===== config.mk =====
export PLATFORM = asap7
export DESIGN_NAME = mips_fetch_stage
export DESIGN_NICKNAME = d
export VERILOG_FILES = /design/src/rtl/mips_fetch_stage_pkg.sv /design/src/rtl/mips_fetch_stage_pc_gen.sv /design/src/rtl/mips_fetch_stage.sv
export SDC_FILE = /design/constraint.sdc
export NUM_CORES = 1
export LEC_CHECK = 0
export BUFFER_PORTS_ARGS = -buffer_cell BUFx4_ASAP7_75t_R
export CAP_MARGIN = 40
export CORE_UTILIZATION = 45
export CORNER = TC
export DETAILED_ROUTE_END_ITERATION = 6
export GPL_TIMING_DRIVEN = 0
export PLACE_DENSITY = 0.66
export REMOVE_ABC_BUFFERS = 1
export SYNTH_ARGS = -nofsm -noshare
export SYNTH_HDL_FRONTEND = slang
export SYNTH_SLANG_ARGS = --single-unit

===== constraint.sdc =====
# times in ps, capacitances in fF
create_clock -name clk -period 506 [get_ports clk]
set_input_delay 126.5 -clock clk [delete_from_list [all_inputs] [get_ports clk]]
set_output_delay 126.5 -clock clk [all_outputs]
set_load 10 [all_outputs]

===== src/rtl/mips_fetch_stage_pkg.sv =====
// Shared definitions for the instruction-fetch stage: FSM states, next-PC select
// codes, the NOP encoding and the jump-offset helper.
package mips_fetch_stage_pkg;

    typedef enum logic [1:0] {
        S_IDLE = 2'd0,
        S_REQ  = 2'd1,
        S_WAIT = 2'd2,
        S_HOLD = 2'd3
    } fetch_state_e;

    typedef enum logic [1:0] {
        NPC_SEQ = 2'd0,
        NPC_BR  = 2'd1,
        NPC_JMP = 2'd2
    } npc_sel_e;

    localparam logic [31:0] NOP_INSTR = 32'h0000_0000;

    // Low 28 bits of a J-type target: word index shifted to a byte address.
    function automatic logic [27:0] jmp_offset(input logic [25:0] index);
        return {index, 2'b00};
    endfunction

endpackage


===== src/rtl/mips_fetch_stage_pc_gen.sv =====
// Combinational next-PC generator: sequential increment, branch target or
// jump target, with branch taking priority over jump.
module fetch_pc_gen
    import mips_fetch_stage_pkg::*;
#(
    parameter int ADDR_W = 32,
    parameter int PC_INC = 4
) (
    input  logic [ADDR_W-1:0] pc,
    input  logic [ADDR_W-1:0] id_pc4,
    input  logic              br_taken_i,
    input  logic [ADDR_W-1:0] br_target_i,
    input  logic              jmp_en_i,
    input  logic [25:0]       jmp_index_i,
    output logic [ADDR_W-1:0] next_pc,
    output logic              redirect
);

    localparam logic [ADDR_W-1:0] HI_MASK    = ~ADDR_W'(28'hFFF_FFFF);
    localparam logic [ADDR_W-1:0] ALIGN_MASK = ~ADDR_W'(2'b11);

    npc_sel_e          sel_s;
    logic [ADDR_W-1:0] seq_pc_s;
    logic [ADDR_W-1:0] br_pc_s;
    logic [ADDR_W-1:0] jmp_pc_s;

    // Adds wrap modulo 2^ADDR_W; targets are forced word-aligned.
    assign seq_pc_s = pc + ADDR_W'(PC_INC);
    assign br_pc_s  = br_target_i & ALIGN_MASK;
    assign jmp_pc_s = (id_pc4 & HI_MASK) | ADDR_W'(jmp_offset(jmp_index_i));

    // Redirect priority select
    always_comb begin
        sel_s = NPC_SEQ;
        if (br_taken_i) begin
            sel_s = NPC_BR;
        end else if (jmp_en_i) begin
            sel_s = NPC_JMP;
        end else begin
            sel_s = NPC_SEQ;
        end
    end

    // Next-PC mux
    always_comb begin
        next_pc = seq_pc_s;
        case (sel_s)
            NPC_SEQ: next_pc = seq_pc_s;
            NPC_BR:  next_pc = br_pc_s;
            NPC_JMP: next_pc = jmp_pc_s;
            default: next_pc = seq_pc_s;
        endcase
    end

    assign redirect = (sel_s != NPC_SEQ);

endmodule


===== src/rtl/mips_fetch_stage.sv =====
// Instruction-fetch front end: PC register, single-outstanding imem handshake,
// hold buffer for decode stalls and the IF/ID pipeline register.
module mips_fetch_stage
    import mips_fetch_stage_pkg::*;
#(
    parameter int                ADDR_W   = 32,
    parameter int                INSTR_W  = 32,
    parameter logic [ADDR_W-1:0] RESET_PC = {ADDR_W{1'b0}},
    parameter int                PC_INC   = 4
) (
    input  logic               clk,
    input  logic               reset_n,
    output logic               imem_req,
    output logic [ADDR_W-1:0]  imem_addr,
    input  logic               imem_rvalid,
    input  logic [INSTR_W-1:0] imem_rdata,
    input  logic               stall_i,
    input  logic               br_taken_i,
    input  logic [ADDR_W-1:0]  br_target_i,
    input  logic               jmp_en_i,
    input  logic [25:0]        jmp_index_i,
    output logic               id_valid,
    output logic [INSTR_W-1:0] id_instr,
    output logic [ADDR_W-1:0]  id_pc,
    output logic [ADDR_W-1:0]  id_pc4
);

    fetch_state_e       state_r;
    fetch_state_e       state_nxt_s;
    logic [ADDR_W-1:0]  pc_r;
    logic [ADDR_W-1:0]  pc_nxt_s;
    logic [ADDR_W-1:0]  npc_s;
    logic               redirect_s;
    logic               kill_r;
    logic               kill_nxt_s;
    logic               hold_valid_r;
    logic [INSTR_W-1:0] hold_instr_r;
    logic               imem_req_r;
    logic [ADDR_W-1:0]  imem_addr_r;
    logic               id_valid_r;
    logic [INSTR_W-1:0] id_instr_r;
    logic [ADDR_W-1:0]  id_pc_r;
    logic [ADDR_W-1:0]  id_pc4_r;

    logic               rsp_s;
    logic               accept_s;
    logic               capture_s;
    logic               hold_load_s;
    logic               release_s;
    logic               id_load_s;
    logic [INSTR_W-1:0] id_data_s;

    fetch_pc_gen #(
        .ADDR_W (ADDR_W),
        .PC_INC (PC_INC)
    ) u_pc_gen (
        .pc          (pc_r),
        .id_pc4      (id_pc4_r),
        .br_taken_i  (br_taken_i),
        .br_target_i (br_target_i),
        .jmp_en_i    (jmp_en_i),
        .jmp_index_i (jmp_index_i),
        .next_pc     (npc_s),
        .redirect    (redirect_s)
    );

    // A response is only meaningful in S_WAIT; a redirect in the same cycle drops it.
    assign rsp_s       = (state_r == S_WAIT) && imem_rvalid;
    assign accept_s    = rsp_s && !kill_r && !redirect_s;
    assign capture_s   = accept_s && !stall_i;
    assign hold_load_s = accept_s && stall_i;
    assign release_s   = (state_r == S_HOLD) && hold_valid_r && !stall_i && !redirect_s;
    assign id_load_s   = capture_s || release_s;

    // IF/ID data source: fresh memory word or the parked hold-buffer word
    always_comb begin
        id_data_s = imem_rdata;
        if (release_s) begin
            id_data_s = hold_instr_r;
        end else begin
            id_data_s = imem_rdata;
        end
    end

    // PC advances only when an instruction enters IF/ID, or jumps on a redirect
    always_comb begin
        pc_nxt_s = pc_r;
        if (redirect_s) begin
            pc_nxt_s = npc_s;
        end else if (id_load_s) begin
            pc_nxt_s = npc_s;
        end else begin
            pc_nxt_s = pc_r;
        end
    end

    // Next-state logic
    always_comb begin
        state_nxt_s = S_IDLE;
        case (state_r)
            S_IDLE: state_nxt_s = S_REQ;
            S_REQ:  state_nxt_s = S_WAIT;
            S_WAIT: begin
                if (!rsp_s) begin
                    state_nxt_s = S_WAIT;
                end else if (hold_load_s) begin
                    state_nxt_s = S_HOLD;
                end else begin
                    state_nxt_s = S_REQ;
                end
            end
            S_HOLD: begin
                if (redirect_s || !stall_i) begin
                    state_nxt_s = S_REQ;
                end else begin
                    state_nxt_s = S_HOLD;
                end
            end
            default: state_nxt_s = S_IDLE;
        endcase
    end

    // Kill marks the in-flight response as belonging to a redirected path
    always_comb begin
        kill_nxt_s = kill_r;
        case (state_r)
            S_REQ: begin
                if (redirect_s) begin
                    kill_nxt_s = 1'b1;
                end else begin
                    kill_nxt_s = kill_r;
                end
            end
            S_WAIT: begin
                if (rsp_s) begin
                    kill_nxt_s = 1'b0;
                end else if (redirect_s) begin
                    kill_nxt_s = 1'b1;
                end else begin
                    kill_nxt_s = kill_r;
                end
            end
            S_IDLE:  kill_nxt_s = 1'b0;
            S_HOLD:  kill_nxt_s = 1'b0;
            default: kill_nxt_s = 1'b0;
        endcase
    end

    // State, PC and kill registers
    always_ff @(posedge clk) begin
        if (!reset_n) begin
            state_r <= S_IDLE;
            pc_r    <= RESET_PC;
            kill_r  <= 1'b0;
        end else begin
            state_r <= state_nxt_s;
            pc_r    <= pc_nxt_s;
            kill_r  <= kill_nxt_s;
        end
    end

    // Hold buffer parks a word that arrived while decode was stalled
    always_ff @(posedge clk) begin
        if (!reset_n) begin
            hold_valid_r <= 1'b0;
            hold_instr_r <= INSTR_W'(NOP_INSTR);
        end else begin
            hold_valid_r <= (state_nxt_s == S_HOLD);
            if (hold_load_s) begin
                hold_instr_r <= imem_rdata;
            end else begin
                hold_instr_r <= hold_instr_r;
            end
        end
    end

    // Registered request: high for exactly the cycle spent in S_REQ
    always_ff @(posedge clk) begin
        if (!reset_n) begin
            imem_req_r  <= 1'b0;
            imem_addr_r <= RESET_PC;
        end else begin
            imem_req_r <= (state_nxt_s == S_REQ);
            if (state_nxt_s == S_REQ) begin
                imem_addr_r <= pc_nxt_s;
            end else begin
                imem_addr_r <= imem_addr_r;
            end
        end
    end

    // IF/ID register: flush beats stall, stall freezes, otherwise a bubble
    always_ff @(posedge clk) begin
        if (!reset_n) begin
            id_valid_r <= 1'b0;
            id_instr_r <= INSTR_W'(NOP_INSTR);
            id_pc_r    <= {ADDR_W{1'b0}};
            id_pc4_r   <= {ADDR_W{1'b0}};
        end else if (redirect_s) begin
            id_valid_r <= 1'b0;
            id_instr_r <= INSTR_W'(NOP_INSTR);
        end else if (id_load_s) begin
            id_valid_r <= 1'b1;
            id_instr_r <= id_data_s;
            id_pc_r    <= pc_r;
            id_pc4_r   <= npc_s;
        end else if (stall_i) begin
            id_valid_r <= id_valid_r;
            id_instr_r <= id_instr_r;
        end else begin
            id_valid_r <= 1'b0;
            id_instr_r <= INSTR_W'(NOP_INSTR);
        end
    end

    assign imem_req  = imem_req_r;
    assign imem_addr = imem_addr_r;
    assign id_valid  = id_valid_r;
    assign id_instr  = id_instr_r;
    assign id_pc     = id_pc_r;
    assign id_pc4    = id_pc4_r;

endmodule


==> flow_metrics.tcl, run 1 <==
set metrics [dict create \
    p_int_mw 0.819 \
    maxCapViolCount 0 \
    path_clk_slew_ps 19 \
    worstHoldStart "id_pc[1]" \
    yosysSeqAreaShare_pct 39.7 \
    hp-class "register to register" \
    r2r_setup_slack_ps 68 \
    core_sq_um 319 \
    initial_core_util_pct 45.5 \
    vias_per_cell 7.61 \
    ant_nets 0 \
    die_w_um 20.0 \
    wl_per_cell_um 2.51 \
    finalSetupViolations 0 \
    cts-root-buf "BUFx4" \
    grt_use_m4_pct 4.56 \
    grt_util_m2_pct 24.7 \
    crit_type "input port to register" \
    skew_ps 5.85 \
    worstMarginPinSlew_ps 351 \
    drive_above_1_share_pct 45.4 \
    status "finished with violations" \
    slew-limit-headroom_pct -9.67 \
    crit_path_start_kind "input port" \
    fill_cells 1697 \
    final_common_cell "BUFx4" \
    cts.sink_count 198 \
    path_delay_family "simple AND/OR/NAND/NOR gates" \
    report.power.total_mw 1.10 \
    final_cell_mix "BUFx4, DFFHQNx1, INVx1, NAND2x1, OA211x2" \
    grt_pass1_wl_mm 5.40 \
    clockPowerShare_pct 39.8 \
    synth_top_area_cell "DFFHQNx1" \
    synth.distinct_cells 38 \
    dieArea_sq_um 399 \
    finalCritPeriodShare_pct 98.2 \
    tns_ps 0 \
    num_vias 11052 \
    drcViolationCount 0 \
    p_sw_share_pct 25.7 \
    startpoint "br_taken_i" \
    drt-total-wl_mm 3.64 \
    rows 66 \
    ios 226 \
    yosys_warnings 1 \
    synth_top_area_share_pct 39.7 \
    cts_buffers 17 \
    synth_area_sq_um 145 \
    synthTopCellsByArea "DFFHQNx1, OA211x2, NAND2x1" \
    htree_levels 4 \
    r2r-start "state_r[1]" \
    cts_setup_buffers 0 \
    rsz0062_at_grt "no" \
    fin_nets 1405 \
    end_kind "register" \
    grt_pass1_vias 9842 \
    worstPathArrival_ps 565 \
    synthToLayoutAreaGrowth_pct 19.9 \
    cp.required_ps 574 \
    crit_chain "BUFx4, OR3x1, AO211x2, AND3x1, NAND2x1, INVx1, AO22x1, OA21x2" \
    slowest_stage "INVx1" \
    grtUsagem3_pct 20.4 \
    n_antenna_cell 0 \
    violations "slew limit" \
    ys_ff_latch 198 \
    fmax_mhz 2010 \
    layout_min_cycle_time_ps 497 \
    syn_inst 1150 \
    leakage_nw 185 \
    slowest_delay_ps 89 \
    insertion_delay_ps 87 \
    cts_tree "built" \
    finalMaxSlewViolations 95 \
    critical_path_peak_fanout 50 \
    switchingPower_mw 0.284 \
    dp_hpwl_mm 2.47 \
    cts-hold-fix-buffers 0 \
    grt_start_max_net_pins 147 \
    power_density_mw_per_mm2 6330 \
    io_buffers 223 \
    pwr-share-comb_pct 15.0 \
    crit_buf_inv 2 \
    synth.avg_cell_area_sq_um 0.126 \
    drt-pass1-iter-count 4 \
    ir_worst_vdd_v 0.00227 \
    die_h_um 20.0 \
    globalplace.congestion 0.548 \
    grt-ovfl-total 0 \
    hold_viol 0 \
    gr-usage-all-layers_pct 10.7 \
    first_iter_violations 246 \
    top_usage_layer "M2" \
    clockBufferDepth 2 \
    power.share.sequential_pct 45.3 \
]
-- path summary, 6_finish.rpt --
kind              endpoint  cells past startpoint
max          imem_addr[28]                      8
max reg2reg  imem_addr[28]                      7
min               id_pc[1]                      1
min reg2reg       id_pc[1]                      1
-- final cells by class --
type | count | area (sq um) | area share (%)
Inverter | 162 | 7.09 | 4.07
Sequential cell | 198 | 57.7 | 33.1
Clock buffer | 26 | 6.15 | 3.53
Clock inverter | 5 | 0.423 | 0.243
Tap cell | 132 | 3.85 | 2.21
Timing Repair Buffer | 241 | 26.0 | 14.9
Multi-Input combinational cell | 689 | 73.0 | 41.9
-- cells in the mapped netlist, drive strengths merged --
cell and number:
OA22 2, AND4 1, AO31 6, XNOR2 3, AND2 70, AND3 36
AOI211 8, NOR3 7, AOI22 5, NOR2 18, OR4 31, AOI21 8
XOR2 1, OA31 5, INV 162, NAND2 129, OR2 12, OA21 94
AO221 14, AO211 1, NAND3 1, AND5 3, AO22 4, OAI22 1
OAI21 11, OA222 3, OA211 117, AO32 20, OR3 26, BUF 102
AO222 12, AO21 36, OR5 3, DFFHQN 198
-- sequential cells by signal, indices dropped and copies added, names as in the netlist --
signal,count
imem_req,1
imem_addr,32
id_instr,32
id_pc4,32
hold_valid_r,1
pc_r,32
id_valid,1
id_pc,32
hold_instr_r,32
state_r,2
kill_r,1
-- worst register-to-register path, delay by kind of cell, from the launching register on --
| kind | cells | stage delay, ps |
|---|---|---|
| flops | 1 | 79 |
| simple gates | 3 | 147 |
| buf+inv | 1 | 89 |
| compound gates | 3 | 109 |
-- metal layers --
| layer | wire length (um) | vias up |
|---|---|---|
| M7 | 0 | - |
| M6 | 0 | 0 |
| M5 | 98 | 0 |
| M4 | 441 | 114 |
| M3 | 1680 | 702 |
| M2 | 1420 | 5958 |
| M1 | - | 4278 |
-- through the flow --
stage / util [%] / area, sq um / setup slack, ps / hold slack, ps / cells
3_3_place_gp: 51.4 / 164 / -421 / 53.2 / 1403
3_5_place_dp: 52.4 / 168 / -139 / 53.4 / 1421
2_1_floorplan: - / 138 / -167 / 51.7 / 1048
6_report: 54.6 / 174 / 9.04 / 52.6 / 1453
4_1_cts: 54.5 / 174 / 2.97 / 53.4 / 1452
5_1_grt: 54.6 / 174 / 6.07 / 54.8 / 1453
-- power by group through the flow --
stage	logic, mW	registers, mW	clock network [mW]
6_report	0.165	0.500	0.439
5_1_grt	0.171	0.500	0.454
4_1_cts	0.165	0.500	0.442
3_5_place_dp	0.164	0.516	0
3_3_place_gp	0.164	0.516	0
2_1_floorplan	0.107	0.514	0
-- cell families (layout without fill, tap and decap cells) --
group,count (synthesis),count (layout),synth area share [%]
compound gates,347,348,28.5
simple gates,337,337,21.2
buf+inv,264,434,10.2
flops,198,198,39.7
xor+xnor,4,4,0.441
-- repair_timing --
item,4_1_cts,5_1_grt
gates cloned,0,1
setup endpoints to repair,30,34
pin swaps,1,1
resized for setup,1,0
(Power assumes the default switching activity.)
==> run 2: changes to the inputs <==
- clock period: 506 -> 555 ps (I/O delays scaled with it)
==> run 2 against run 1 <==
Against the previous run:
- the flow still finishes with violations (slew limit)
- combinational power down 9%
- routed wire length down 1.2%
- total power down 8.8%
- critical path type unchanged
- largest cell class unchanged
==> flow_metrics.tcl, run 2 (synthesis results as in run 1) <==
set metrics [dict create \
    first_iter_violations 255 \
    status "finished with violations" \
    drive_above_1_share_pct 45.4 \
    clockBufferDepth 2 \
    cts-hold-fix-buffers 0 \
    num_vias 11097 \
    wl_per_cell_um 2.48 \
    leakage_nw 185 \
    synthToLayoutAreaGrowth_pct 19.8 \
    slew-limit-headroom_pct -6.92 \
    gr-usage-all-layers_pct 10.7 \
    fmax_mhz 1850 \
    rsz0062_at_grt "no" \
    fin_nets 1404 \
    power_density_mw_per_mm2 5780 \
    endpoint "imem_addr[13]" \
    initial_core_util_pct 45.5 \
    drt-pass1-iter-count 4 \
    crit_path_start_kind "input port" \
    cts_setup_buffers 0 \
    grt_start_max_net_pins 147 \
    final_cell_mix "BUFx4, DFFHQNx1, INVx1, NAND2x1, OA211x2" \
    rows 66 \
    maxCapViolCount 0 \
    path_clk_slew_ps 19 \
    r2r_setup_slack_ps 104 \
    reg2regPathDepth 5 \
    hold_viol 0 \
    ir_worst_vdd_v 0.00207 \
    r2r-start "state_r[1]" \
    violations "slew limit" \
    grt-ovfl-total 0 \
    drcViolationCount 0 \
    report.power.total_mw 1.01 \
    n_antenna_cell 0 \
    skew_ps 6.27 \
    r2r-end "imem_addr[13]" \
    cts_tree "built" \
    hold_depth 1 \
    hp-class "register to register" \
    grt_pass1_wl_mm 5.40 \
    cts_resized 1 \
    end_kind "register" \
    critical_path_peak_fanout 52 \
    ios 226 \
    insertion_delay_ps 88 \
    cp.required_ps 622 \
    io_buffers 223 \
    worstMarginPinSlew_ps 342 \
    crit_type "input port to register" \
    finalSetupViolations 0 \
    core_sq_um 319 \
    dieArea_sq_um 399 \
    die_w_um 20.0 \
    cts.sink_count 198 \
    layout_min_cycle_time_ps 540 \
    die_h_um 20.0 \
    startpoint "br_taken_i" \
    htree_levels 4 \
    final_core_util_pct 54.5 \
    cts-root-buf "BUFx4" \
    vias_per_cell 7.64 \
    drt-total-wl_mm 3.60 \
    grt_pass1_vias 9842 \
    finalCritPeriodShare_pct 97.3 \
    globalplace.congestion 0.548 \
    cts_buffers 17 \
    final_common_cell "BUFx4" \
    finalMaxSlewViolations 59 \
    dp_hpwl_mm 2.47 \
    worstPathArrival_ps 608 \
    ant_nets 0 \
]
[run 2: metal layers]
metal | wire (um) | vias to the layer above | track usage [%]
M7 | 0 | - | 0
M6 | 0 | 0 | 0
M5 | 99 | 0 | 2.43
M4 | 431 | 119 | 4.56
M3 | 1660 | 716 | 20.4
M2 | 1400 | 5989 | 24.7
M1 | - | 4273 | -
[run 2: layout make-up]
class / count / area [sq um]
Fill cell: 1697 / 145
Sequential cell: 198 / 57.7
Tap cell: 132 / 3.85
Timing Repair Buffer: 241 / 26.0
Clock inverter: 5 / 0.423
Multi-Input combinational cell: 688 / 72.9
Clock buffer: 26 / 6.15
Inverter: 162 / 7.09
[run 2: stage by stage]
| stage | setup TNS [ps] | hold WS, ps | instance area, sq um | instances | setup slack, ps |
|---|---|---|---|---|---|
| after floorplan | -11171 | 51.7 | 138 | 1048 | -130 |
| after global placement | -43174 | 53.2 | 164 | 1403 | -384 |
| after detailed placement | -2725 | 53.4 | 168 | 1421 | -102 |
| after CTS | 0 | 53.4 | 174 | 1452 | 35.2 |
| after global routing | 0 | 54.8 | 174 | 1452 | 7.22 |
| final | 0 | 52.6 | 174 | 1452 | 14.8 |
[run 2: how the worst min path moves through the flow]
stage | slack, ps | from | to
global placement | 53 | id_pc[1] | id_pc[1]
detailed placement | 53 | id_pc[1] | id_pc[1]
finish | 53 | id_pc[1] | id_pc[1]
floorplan | 52 | id_pc4[0] | id_pc4[0]
CTS | 53 | id_pc[1] | id_pc[1]
global route | 55 | id_pc[0] | id_pc[0]
[run 2: critical path, stage by stage]
cell and delay [ps]:
BUFx4 47, OR2x2 79, OA22x2 118, NAND2x2 91, OA222x2 60, OA211x2 26
[run 2: power by group]
part | internal [mW] | switching (mW) | total [mW] | leakage [nW]
registers | 0.441 | 0.0143 | 0.455 | 43.7
logic | 0.0660 | 0.0842 | 0.150 | 131
clock network | 0.240 | 0.160 | 0.400 | 9.92
